--- config.mk ---
export PLATFORM = asap7
export DESIGN_NAME = mult16_mac_accum
export DESIGN_NICKNAME = d
export VERILOG_FILES = /design/src/rtl/mult16_mac_pkg.sv /design/src/rtl/mult16_mac_add.sv /design/src/rtl/mult16_mac_accum.sv
export SDC_FILE = /design/constraint.sdc
export NUM_CORES = 1
export LEC_CHECK = 0
export BUFFER_PORTS_ARGS = -buffer_cell BUFx2_ASAP7_75t_R
export CORE_MARGIN = 1
export CORE_UTILIZATION = 38
export CORNER = TC
export CTS_CLUSTER_DIAMETER = 25
export DETAILED_ROUTE_END_ITERATION = 10
export SYNTH_ARGS = -nofsm -noshare
export SYNTH_HDL_FRONTEND = slang
export SYNTH_HIERARCHICAL = 1
export SYNTH_MINIMUM_KEEP_SIZE = 0
export SYNTH_SLANG_ARGS = --single-unit
--- constraint.sdc ---
# times in ps, capacitances in fF
create_clock -name clk -period 520 [get_ports clk]
set_input_delay 52 -clock clk [delete_from_list [all_inputs] [get_ports clk]]
set_output_delay 52 -clock clk [all_outputs]
set_load 1 [all_outputs]
--- src/rtl/mult16_mac_pkg.sv ---
// mult16_mac_pkg: shared widths and FSM state type for the multiplier MAC accumulator.
package mult16_mac_pkg;
  localparam int PROD_W    = 32;
  localparam int ACC_W_DEF = 40;
  localparam int CNT_W_DEF = 8;
  typedef enum logic [1:0] {IDLE, ACCUM, HOLD} mac_state_t;
endpackage

--- src/rtl/mult16_mac_add.sv ---
// mult16_mac_add: ACC_W-bit accumulate adder with carry out.
// Define MULT16_MAC_SAT_EN to clamp the sum to all-ones on overflow instead of wrapping.
module mult16_mac_add
  import mult16_mac_pkg::*;
#(
  parameter int ACC_W = ACC_W_DEF
) (
  input  logic [ACC_W-1:0]  a,
  input  logic [PROD_W-1:0] b,
  output logic [ACC_W-1:0]  sum,
  output logic              carry
);
  logic [ACC_W:0] wide;
  assign wide  = {1'b0, a} + {{(ACC_W + 1 - PROD_W){1'b0}}, b};
  assign carry = wide[ACC_W];
`ifdef MULT16_MAC_SAT_EN
  assign sum = carry ? {ACC_W{1'b1}} : wide[ACC_W-1:0];
`else
  assign sum = wide[ACC_W-1:0];
`endif
endmodule

--- src/rtl/mult16_mac_accum.sv ---
// mult16_mac_accum: accumulates a valid/ready stream of 32-bit products into a dot-product sum.
// Saturating accumulation is selected by MULT16_MAC_SAT_EN (see mult16_mac_add).
module mult16_mac_accum
  import mult16_mac_pkg::*;
#(
  parameter int ACC_W = ACC_W_DEF,
  parameter int CNT_W = CNT_W_DEF
) (
  input  logic              clk,
  input  logic              rst_n,
  input  logic              in_valid,
  output logic              in_ready,
  input  logic [PROD_W-1:0] product,
  input  logic              in_last,
  input  logic              clear,
  output logic              out_valid,
  input  logic              out_ready,
  output logic [ACC_W-1:0]  acc_data,
  output logic [CNT_W-1:0]  term_cnt,
  output logic              acc_ovf
);
  mac_state_t       state, state_nxt;
  logic [ACC_W-1:0] sum;
  logic             carry, take, flush;
  mult16_mac_add #(.ACC_W(ACC_W)) u_add (
    .a    (acc_data),
    .b    (product),
    .sum  (sum),
    .carry(carry)
  );
  assign in_ready  = state != HOLD;
  assign out_valid = state == HOLD;
  assign take      = in_valid && in_ready && !clear;
  assign flush     = clear || (out_valid && out_ready);
  always_comb begin
    state_nxt = state;
    if (flush) state_nxt = IDLE;
    else if (take) state_nxt = in_last ? HOLD : ACCUM;
  end
  always_ff @(posedge clk or negedge rst_n) begin
    if (!rst_n) state <= IDLE;
    else state <= state_nxt;
  end
  // clear wins over a same-cycle beat; a completed handshake also empties the sum
  always_ff @(posedge clk or negedge rst_n) begin
    if (!rst_n) begin
      acc_data <= '0;
      term_cnt <= '0;
      acc_ovf  <= 1'b0;
    end else if (flush) begin
      acc_data <= '0;
      term_cnt <= '0;
      acc_ovf  <= 1'b0;
    end else if (take) begin
      acc_data <= sum;
      term_cnt <= (&term_cnt) ? term_cnt : term_cnt + 1'b1;
      acc_ovf  <= acc_ovf | carry;
    end
  end
endmodule
==> results of run 1 <==
==> worst max-delay path by stage <==
| stage | to | slack, ps | cells past startpoint |
|---|---|---|---|
| global route | acc_ovf | 68 | 13 |
| floorplan | acc_ovf | 111 | 13 |
| detailed placement | acc_ovf | 90 | 13 |
| finish | acc_ovf | 84 | 13 |
| CTS | acc_ovf | 83 | 13 |
| global placement | acc_ovf | 94 | 13 |
==> cell families (layout without fill, tap and decap cells) <==
kind of cell / count (synthesis) / count (layout) / share of synthesized area
adders and majority gates: 28 / 28 / 0.0506
xor gates and xnor gates: 66 / 66 / 0.143
AOI/OAI and AO/OA: 162 / 162 / 0.256
DFF: 51 / 51 / 0.261
other: 1 / 51 / 0.000591
buffers and inverters: 81 / 162 / 0.0569
and+or+nand+nor: 189 / 189 / 0.232
==> metrics by stage <==
stage / hold slack (ps) / std cells
6_report: 5.50 / 811
5_1_grt: 2.16 / 811
4_1_cts: 3.44 / 811
3_5_place_dp: 68.9 / 802
3_3_place_gp: 68.6 / 802
2_1_floorplan: 30.8 / 628
==> area by class of cell <==
type,instances,share of cell area
tie cells,51,0.0261
inverters,62,0.0318
flip-flops and latches,51,0.226
repair buffers,92,0.0791
clock buffers,7,0.0104
well taps,102,0.0348
multi-input cells,445,0.591
clock inverters,1,0.000854
==> synthesized netlist by cell type <==
cell type,instances,share of area
AO221x1,12,0.024
AND2x2,54,0.064
XNOR2x2,13,0.028
OR3x1,11,0.013
AO21x1,51,0.060
FAx1,1,0.0028
NAND2x1,51,0.060
OAI22x1,1,0.0020
OR4x1,5,0.0069
AOI211x1,2,0.0047
BUFx6f,1,0.0020
AO32x1,5,0.0079
DFFASRHQNx1,51,0.26
OA211x2,54,0.085
MAJx2,27,0.048
BUFx3,3,0.0035
AO31x2,4,0.013
TIEHIx1,1,0.00059
AND3x1,29,0.034
OAI21x1,7,0.011
INVx1,62,0.037
XOR2x2,53,0.11
NAND3x1,2,0.0043
OA21x2,6,0.0083
AO33x2,1,0.0020
BUFx2,15,0.015
AO22x2,1,0.0020
NOR2x1,7,0.0083
AO211x2,1,0.0032
OR5x1,2,0.0032
OA31x2,2,0.0059
AOI221x1,2,0.0055
AND4x1,13,0.018
AOI22x1,1,0.0020
NOR3x1,2,0.0043
AOI21x1,7,0.011
AO22x1,3,0.0053
OR2x2,13,0.015
AO21x2,1,0.0014
OA22x2,1,0.0020
==> state kept, by name, indices dropped and copies added (netlist names) <==
signal,cells
state,2
term_cnt,8
acc_data,40
acc_ovf,1
==> metal layers <==
layer | vias up | routed length, um | global-route usage
M7 | - | 0 | 0
M4 | 57 | 116 | 0.0169
M3 | 259 | 801 | 0.163
M2 | 3284 | 670 | 0.184
M1 | 2244 | - | -
M5 | 0 | 56 | 0.0203
M6 | 0 | 0 | 0
==> report_power, final <==
part           internal, W  total (W)  leakage [nW]  switching [W]
registers        0.0000916   0.000100          7.83     0.00000857
logic             0.000120   0.000231          54.8       0.000111
clock network    0.0000328  0.0000734          1.22      0.0000406
==> cells in the final DEF (no fill, tap or decap), types with 3 or more instances in the layout <==
master       count
BUFx2           89
INVx1           62
AND2x2          54
OA211x2         54
XOR2x2          53
NAND2x1         51
DFFASRHQNx1     51
TIEHIx1         51
AO21x1          50
AND3x1          29
MAJx2           27
OR2x2           13
AND4x1          13
XNOR2x2         13
AO221x1         12
OR3x1           11
AOI21x1          7
OAI21x1          7
NOR2x1           7
OA21x2           6
OR4x1            5
BUFx4            5
AO32x1           5
AO31x2           4
BUFx3            3
AO22x1           3
==> what timing repair did <==
item | in CTS | in global routing
hold buffers | 1 | 0
endpoints found under the hold margin | 1 | 0
setup buffers | 0 | 0
==> metrics, run 1 <==
global route overflow 0; # diodes 0; gr usage total 0.0794; CTS tree built; Rows 51; Setup-failing EPs final 0; DRT antenna net count 0; core area 191 sq um; cts bufs inserted 5; CP Launch Point acc_data[0]; Critical Path Most Common Cell AO21x1; LEAKAGE 63.9 nW; Period Utilization, post-route 0.838; Final #Nets 747; Placement Cell Area 84.3 sq um; CTS Buffer Depth 2; vias per cell 7.21; Setup Slack @ Placement 90.2 ps; I/O Buffers 88; area of the multi-input gates 50.4 sq um; pin count of the biggest net entering global routing 52; Overall Power 0.000405 W; Initial Util 0.387; clock slew seen by the registers of the worst setup and hold paths 29 ps; Root Buffer BUFx4; CP max-delay cell DFFASRHQNx1; cell area after synthesis 74.0 sq um; DIE HEIGHT 16.0 um; Residual DRC 0; DRT Pass-1 Iters 3; Pwr Density 4740 nW/um^2; FILL cells 1,051; Min-Delay Path Class input pin to flop; final number of hold-violating endpoints 0; htree depth 2; wire length of the first global-routing pass 2650 um; critical path arrival 481 ps; Min Clock Period, post-route 436 ps; startpoint types flop; clock sink total 51; RSZ-0062 raised after global routing false; vias 5,844; crit-path max FO 4; worst-path cell chain INVx1 > AND2x2 > FAx1 > INVx1 > AO221x1 > AO211x2 > AO21x1 > AO31x2 > AO21x1 > AO21x1 > AND4x1 > OA211x2 > OA21x2; status complete, no violations; Cells after Synth 578; mean area per synthesized cell 0.128 sq um; Worst R2R Path Depth 13; Synth Register Bits 51; crit path kind flop to flop; setup TNS 0 ps; Hold Crit Depth 2; Ys Warns 33; register area share after synthesis 0.261; Worst Hold End term_cnt[7]; post-CTS sizing 0; clock skew 5.11 ps; fraction of layout instances using a drive strength above 1 0.468; final wirelength 1640 um; R2R Setup Slk 84 ps; DP Wirelength 1260 um; FF+latch area 19.3 sq um; data required time of the critical path 565 ps; Largest stage delay, worst path 67 ps; Critical Path End Type flop; Final Wtd Congestion 0.554; die width 16.0 um; Critical R2R Capture acc_ovf; CP top delay family compound AO/OA/AOI/OAI gates; Worst VDD drop 1.59 mV; fin util 0.447; Area Growth Syn to Fin 15.4%; DIE AREA 255 sq um; Max Freq 2.29 GHz; Worst-Skew Late Latency 62 ps; Slew HR 0.232; MaxCap Viol Count 0; Buffers & Inverters on Critical Path 2; wire length per cell 2.03 um; setup ws final 84.0 ps; Tightest Pin Transition 246 ps; fin area 85.4 sq um; drt initial violations 79; count of final max-slew check failures 0; worst r2r src acc_data[0]; Netlist cell types 40; vias in the first global route 5,527; min-delay src out_ready; # IOs 89
(Power assumes the default switching activity.)
==> inputs of run 2 (changes only) <==
==> constraint.sdc (replaced) <==
# times in ps, capacitances in fF
create_clock -name clk -period 410 [get_ports clk]
set_input_delay 41 -clock clk [delete_from_list [all_inputs] [get_ports clk]]
set_output_delay 41 -clock clk [all_outputs]
set_load 1 [all_outputs]
==> metrics, run 2 (synthesis gave the netlist of run 1 again) <==
Reg with most FFs acc_data (unchanged); # IOs 89 (unchanged); RSZ-0062 raised after global routing true (was false); Final #Nets 772 (was 747); final wirelength 1660 um (was 1640 um); vias in the first global route 5,490 (was 5,527); Period Utilization, post-route 0.975 (was 0.838); vias per cell 7.08 (was 7.21); # diodes 0 (unchanged); global route overflow 0 (unchanged); DRT antenna net count 0 (unchanged); Worst path depth 12 (was 13); clock skew 4.64 ps (was 5.11 ps); Min-Delay Path Class input pin to flop (unchanged); Critical Path End Type flop (unchanged); most frequent cells in the layout BUFx2 (92), INVx1 (59), OA211x2 (54), AND2x2 (53), XOR2x2 (53) (was BUFx2 (89), INVx1 (62), AND2x2 (54), OA211x2 (54), XOR2x2 (53)); setup ws final 10.3 ps (was 84.0 ps); Critical Path Most Common Cell OA211x2 (was AO21x1); Root Buffer BUFx4 (unchanged); wire length per cell 1.99 um (was 2.03 um); status complete, no violations (unchanged); Tightest Pin Transition 180 ps (was 246 ps); CTS tree built (unchanged); setup TNS 0 ps (unchanged); Buffers & Inverters on Critical Path 2 (unchanged); CP Launch Point acc_data[0] (unchanged); Largest stage delay, worst path 69 ps (was 67 ps); Worst VDD drop 1.83 mV (was 1.59 mV); Worst Setup EP acc_data[38] (was acc_ovf); M4 WL 106 um (was 116 um); fraction of layout instances using a drive strength above 1 0.490 (was 0.468); crit-path max FO 4 (unchanged); clock slew seen by the registers of the worst setup and hold paths 31 ps (was 29 ps); I/O Buffers 88 (unchanged); critical path arrival 455 ps (was 481 ps); CTS Buffer Depth 2 (unchanged); Setup Slack @ Placement -4.38 ps (was 90.2 ps); Worst R2R Path Depth 12 (was 13); Residual DRC 0 (unchanged); crit path kind flop to flop (unchanged); R2R Setup Slk 10 ps (was 84 ps); Setup-failing EPs final 0 (unchanged); final number of hold-violating endpoints 0 (unchanged); drt initial violations 157 (was 79); gr usage total 0.0802 (was 0.0794); CP max-delay cell DFFASRHQNx1 (unchanged); MaxCap Viol Count 0 (unchanged); Initial Util 0.387 (unchanged); cts bufs inserted 5 (unchanged); DP Wirelength 1300 um (was 1260 um); pin count of the biggest net entering global routing 50 (was 52); Max Freq 2.50 GHz (was 2.29 GHz); wire length of the first global-routing pass 2670 um (was 2650 um); Rows 51 (unchanged); count of final max-slew check failures 0 (unchanged); Area Growth Syn to Fin 18.6% (was 15.4%); data required time of the critical path 466 ps (was 565 ps); fin util 0.459 (was 0.447); LEAKAGE 67.8 nW (was 63.9 nW); Worst-Skew Late Latency 62 ps (about the same); M2 Routed Length 682 um (was 670 um); CP top delay family compound AO/OA/AOI/OAI gates (unchanged); vias 5,923 (was 5,844); WL M3 821 um (was 801 um); Final Wtd Congestion 0.554 (unchanged); clock sink total 51 (unchanged); top flop regs acc_data (40), term_cnt (8), state (2) (unchanged); DIE AREA 255 sq um (unchanged); worst-path cell chain INVx2 > AND2x4 > FAx1 > INVx1 > AO221x1 > AO32x1 > AO21x1 > OA211x2 > AOI21x1 > OR2x2 > XNOR2x2 > OA211x2 (was INVx1 > AND2x2 > FAx1 > INVx1 > AO221x1 > AO211x2 > AO21x1 > AO31x2 > AO21x1 > AO21x1 > AND4x1 > OA211x2 > OA21x2); htree depth 2 (unchanged); Min Clock Period, post-route 400 ps (was 436 ps); Pwr Density 5950 nW/um^2 (was 4740 nW/um^2); Critical R2R Capture acc_data[38] (was acc_ovf); Slew HR 0.438 (was 0.232); core area 191 sq um (unchanged); DRT Pass-1 Iters 4 (was 3); commonest non-fill, non-tap cell in the layout BUFx2 (unchanged); startpoint types flop (unchanged); die width 16.0 um (unchanged); DIE HEIGHT 16.0 um (unchanged); worst r2r src acc_data[0] (unchanged); number of flip-flops in the largest register 40 (unchanged)
## run 2: cell types whose count changed in the layout (fill, tap and decap cells not counted), sizes merged
cell,delta
BUF,+25
## run 2: final cells by class
cell class | instances | area (sq um)
Fill cell | 1050 | 103
Multi-Input combinational cell | 445 | 50.5
Sequential cell | 51 | 19.3
Timing Repair Buffer | 117 | 9.08
Tap cell | 102 | 2.97
Inverter | 62 | 2.76
Tie cell | 51 | 2.23
Clock buffer | 7 | 0.787
Clock inverter | 1 | 0.0875
## run 2: metrics by stage
stage | total power (W) | hold slack [ps] | instances | cell area (sq um)
6_report | 0.000522 | 6.65 | 836 | 87.7
5_1_grt | 0.000543 | 2.80 | 836 | 87.7
4_1_cts | 0.000519 | 1.29 | 828 | 87.0
3_5_place_dp | 0.000430 | 58.5 | 814 | 85.6
3_3_place_gp | 0.000429 | 57.8 | 814 | 85.6
2_1_floorplan | 0.000372 | 19.8 | 628 | 76.2
## run 2: what timing repair did
item	in CTS	in global routing
hold endpoints to repair	1	1
gates resized for setup	1	3
hold buffers	2	1
endpoints found under the setup margin	4	5
pin swaps	2	12
setup buffers	4	7
## run 2: worst reg2reg max path: cells and delay by family (launching register included)
family | cells | stage delay, ps
adder cells (fa/ha/maj) | 1 | 19
flip-flops | 1 | 69
AND/OR/NAND/NOR | 2 | 45
buffers and inverters | 2 | 28
AO/OA/AOI/OAI | 6 | 199
XOR/XNOR | 1 | 34
## run 2: worst min path at each step
stage / from / to / slack [ps] / cells past startpoint
4_1_cts: in_last / state[0] / 1 / 3
3_5_place_dp: clear / term_cnt[7] / 58 / 2
2_1_floorplan: rst_n / acc_data[0] / 20 / 0
5_1_grt: in_valid / state[0] / 3 / 3
6_report: in_valid / state[0] / 7 / 3
3_3_place_gp: clear / term_cnt[7] / 58 / 2
## run 2: power by group
| part | internal, W | leakage [nW] | switching, W |
|---|---|---|---|
| combinational | 0.000162 | 58.9 | 0.000144 |
| sequential | 0.000116 | 7.83 | 0.0000110 |
| clock | 0.0000361 | 1.07 | 0.0000520 |
## run 2: per-layer routing
metal	vias to the layer above	GRT usage	share of wire
M3	253	0.164	0.49
M6	0	0	0
M5	0	0.0193	0.031
M2	3321	0.186	0.41
M7	-	0	0
M4	55	0.0196	0.064
M1	2294	-	-
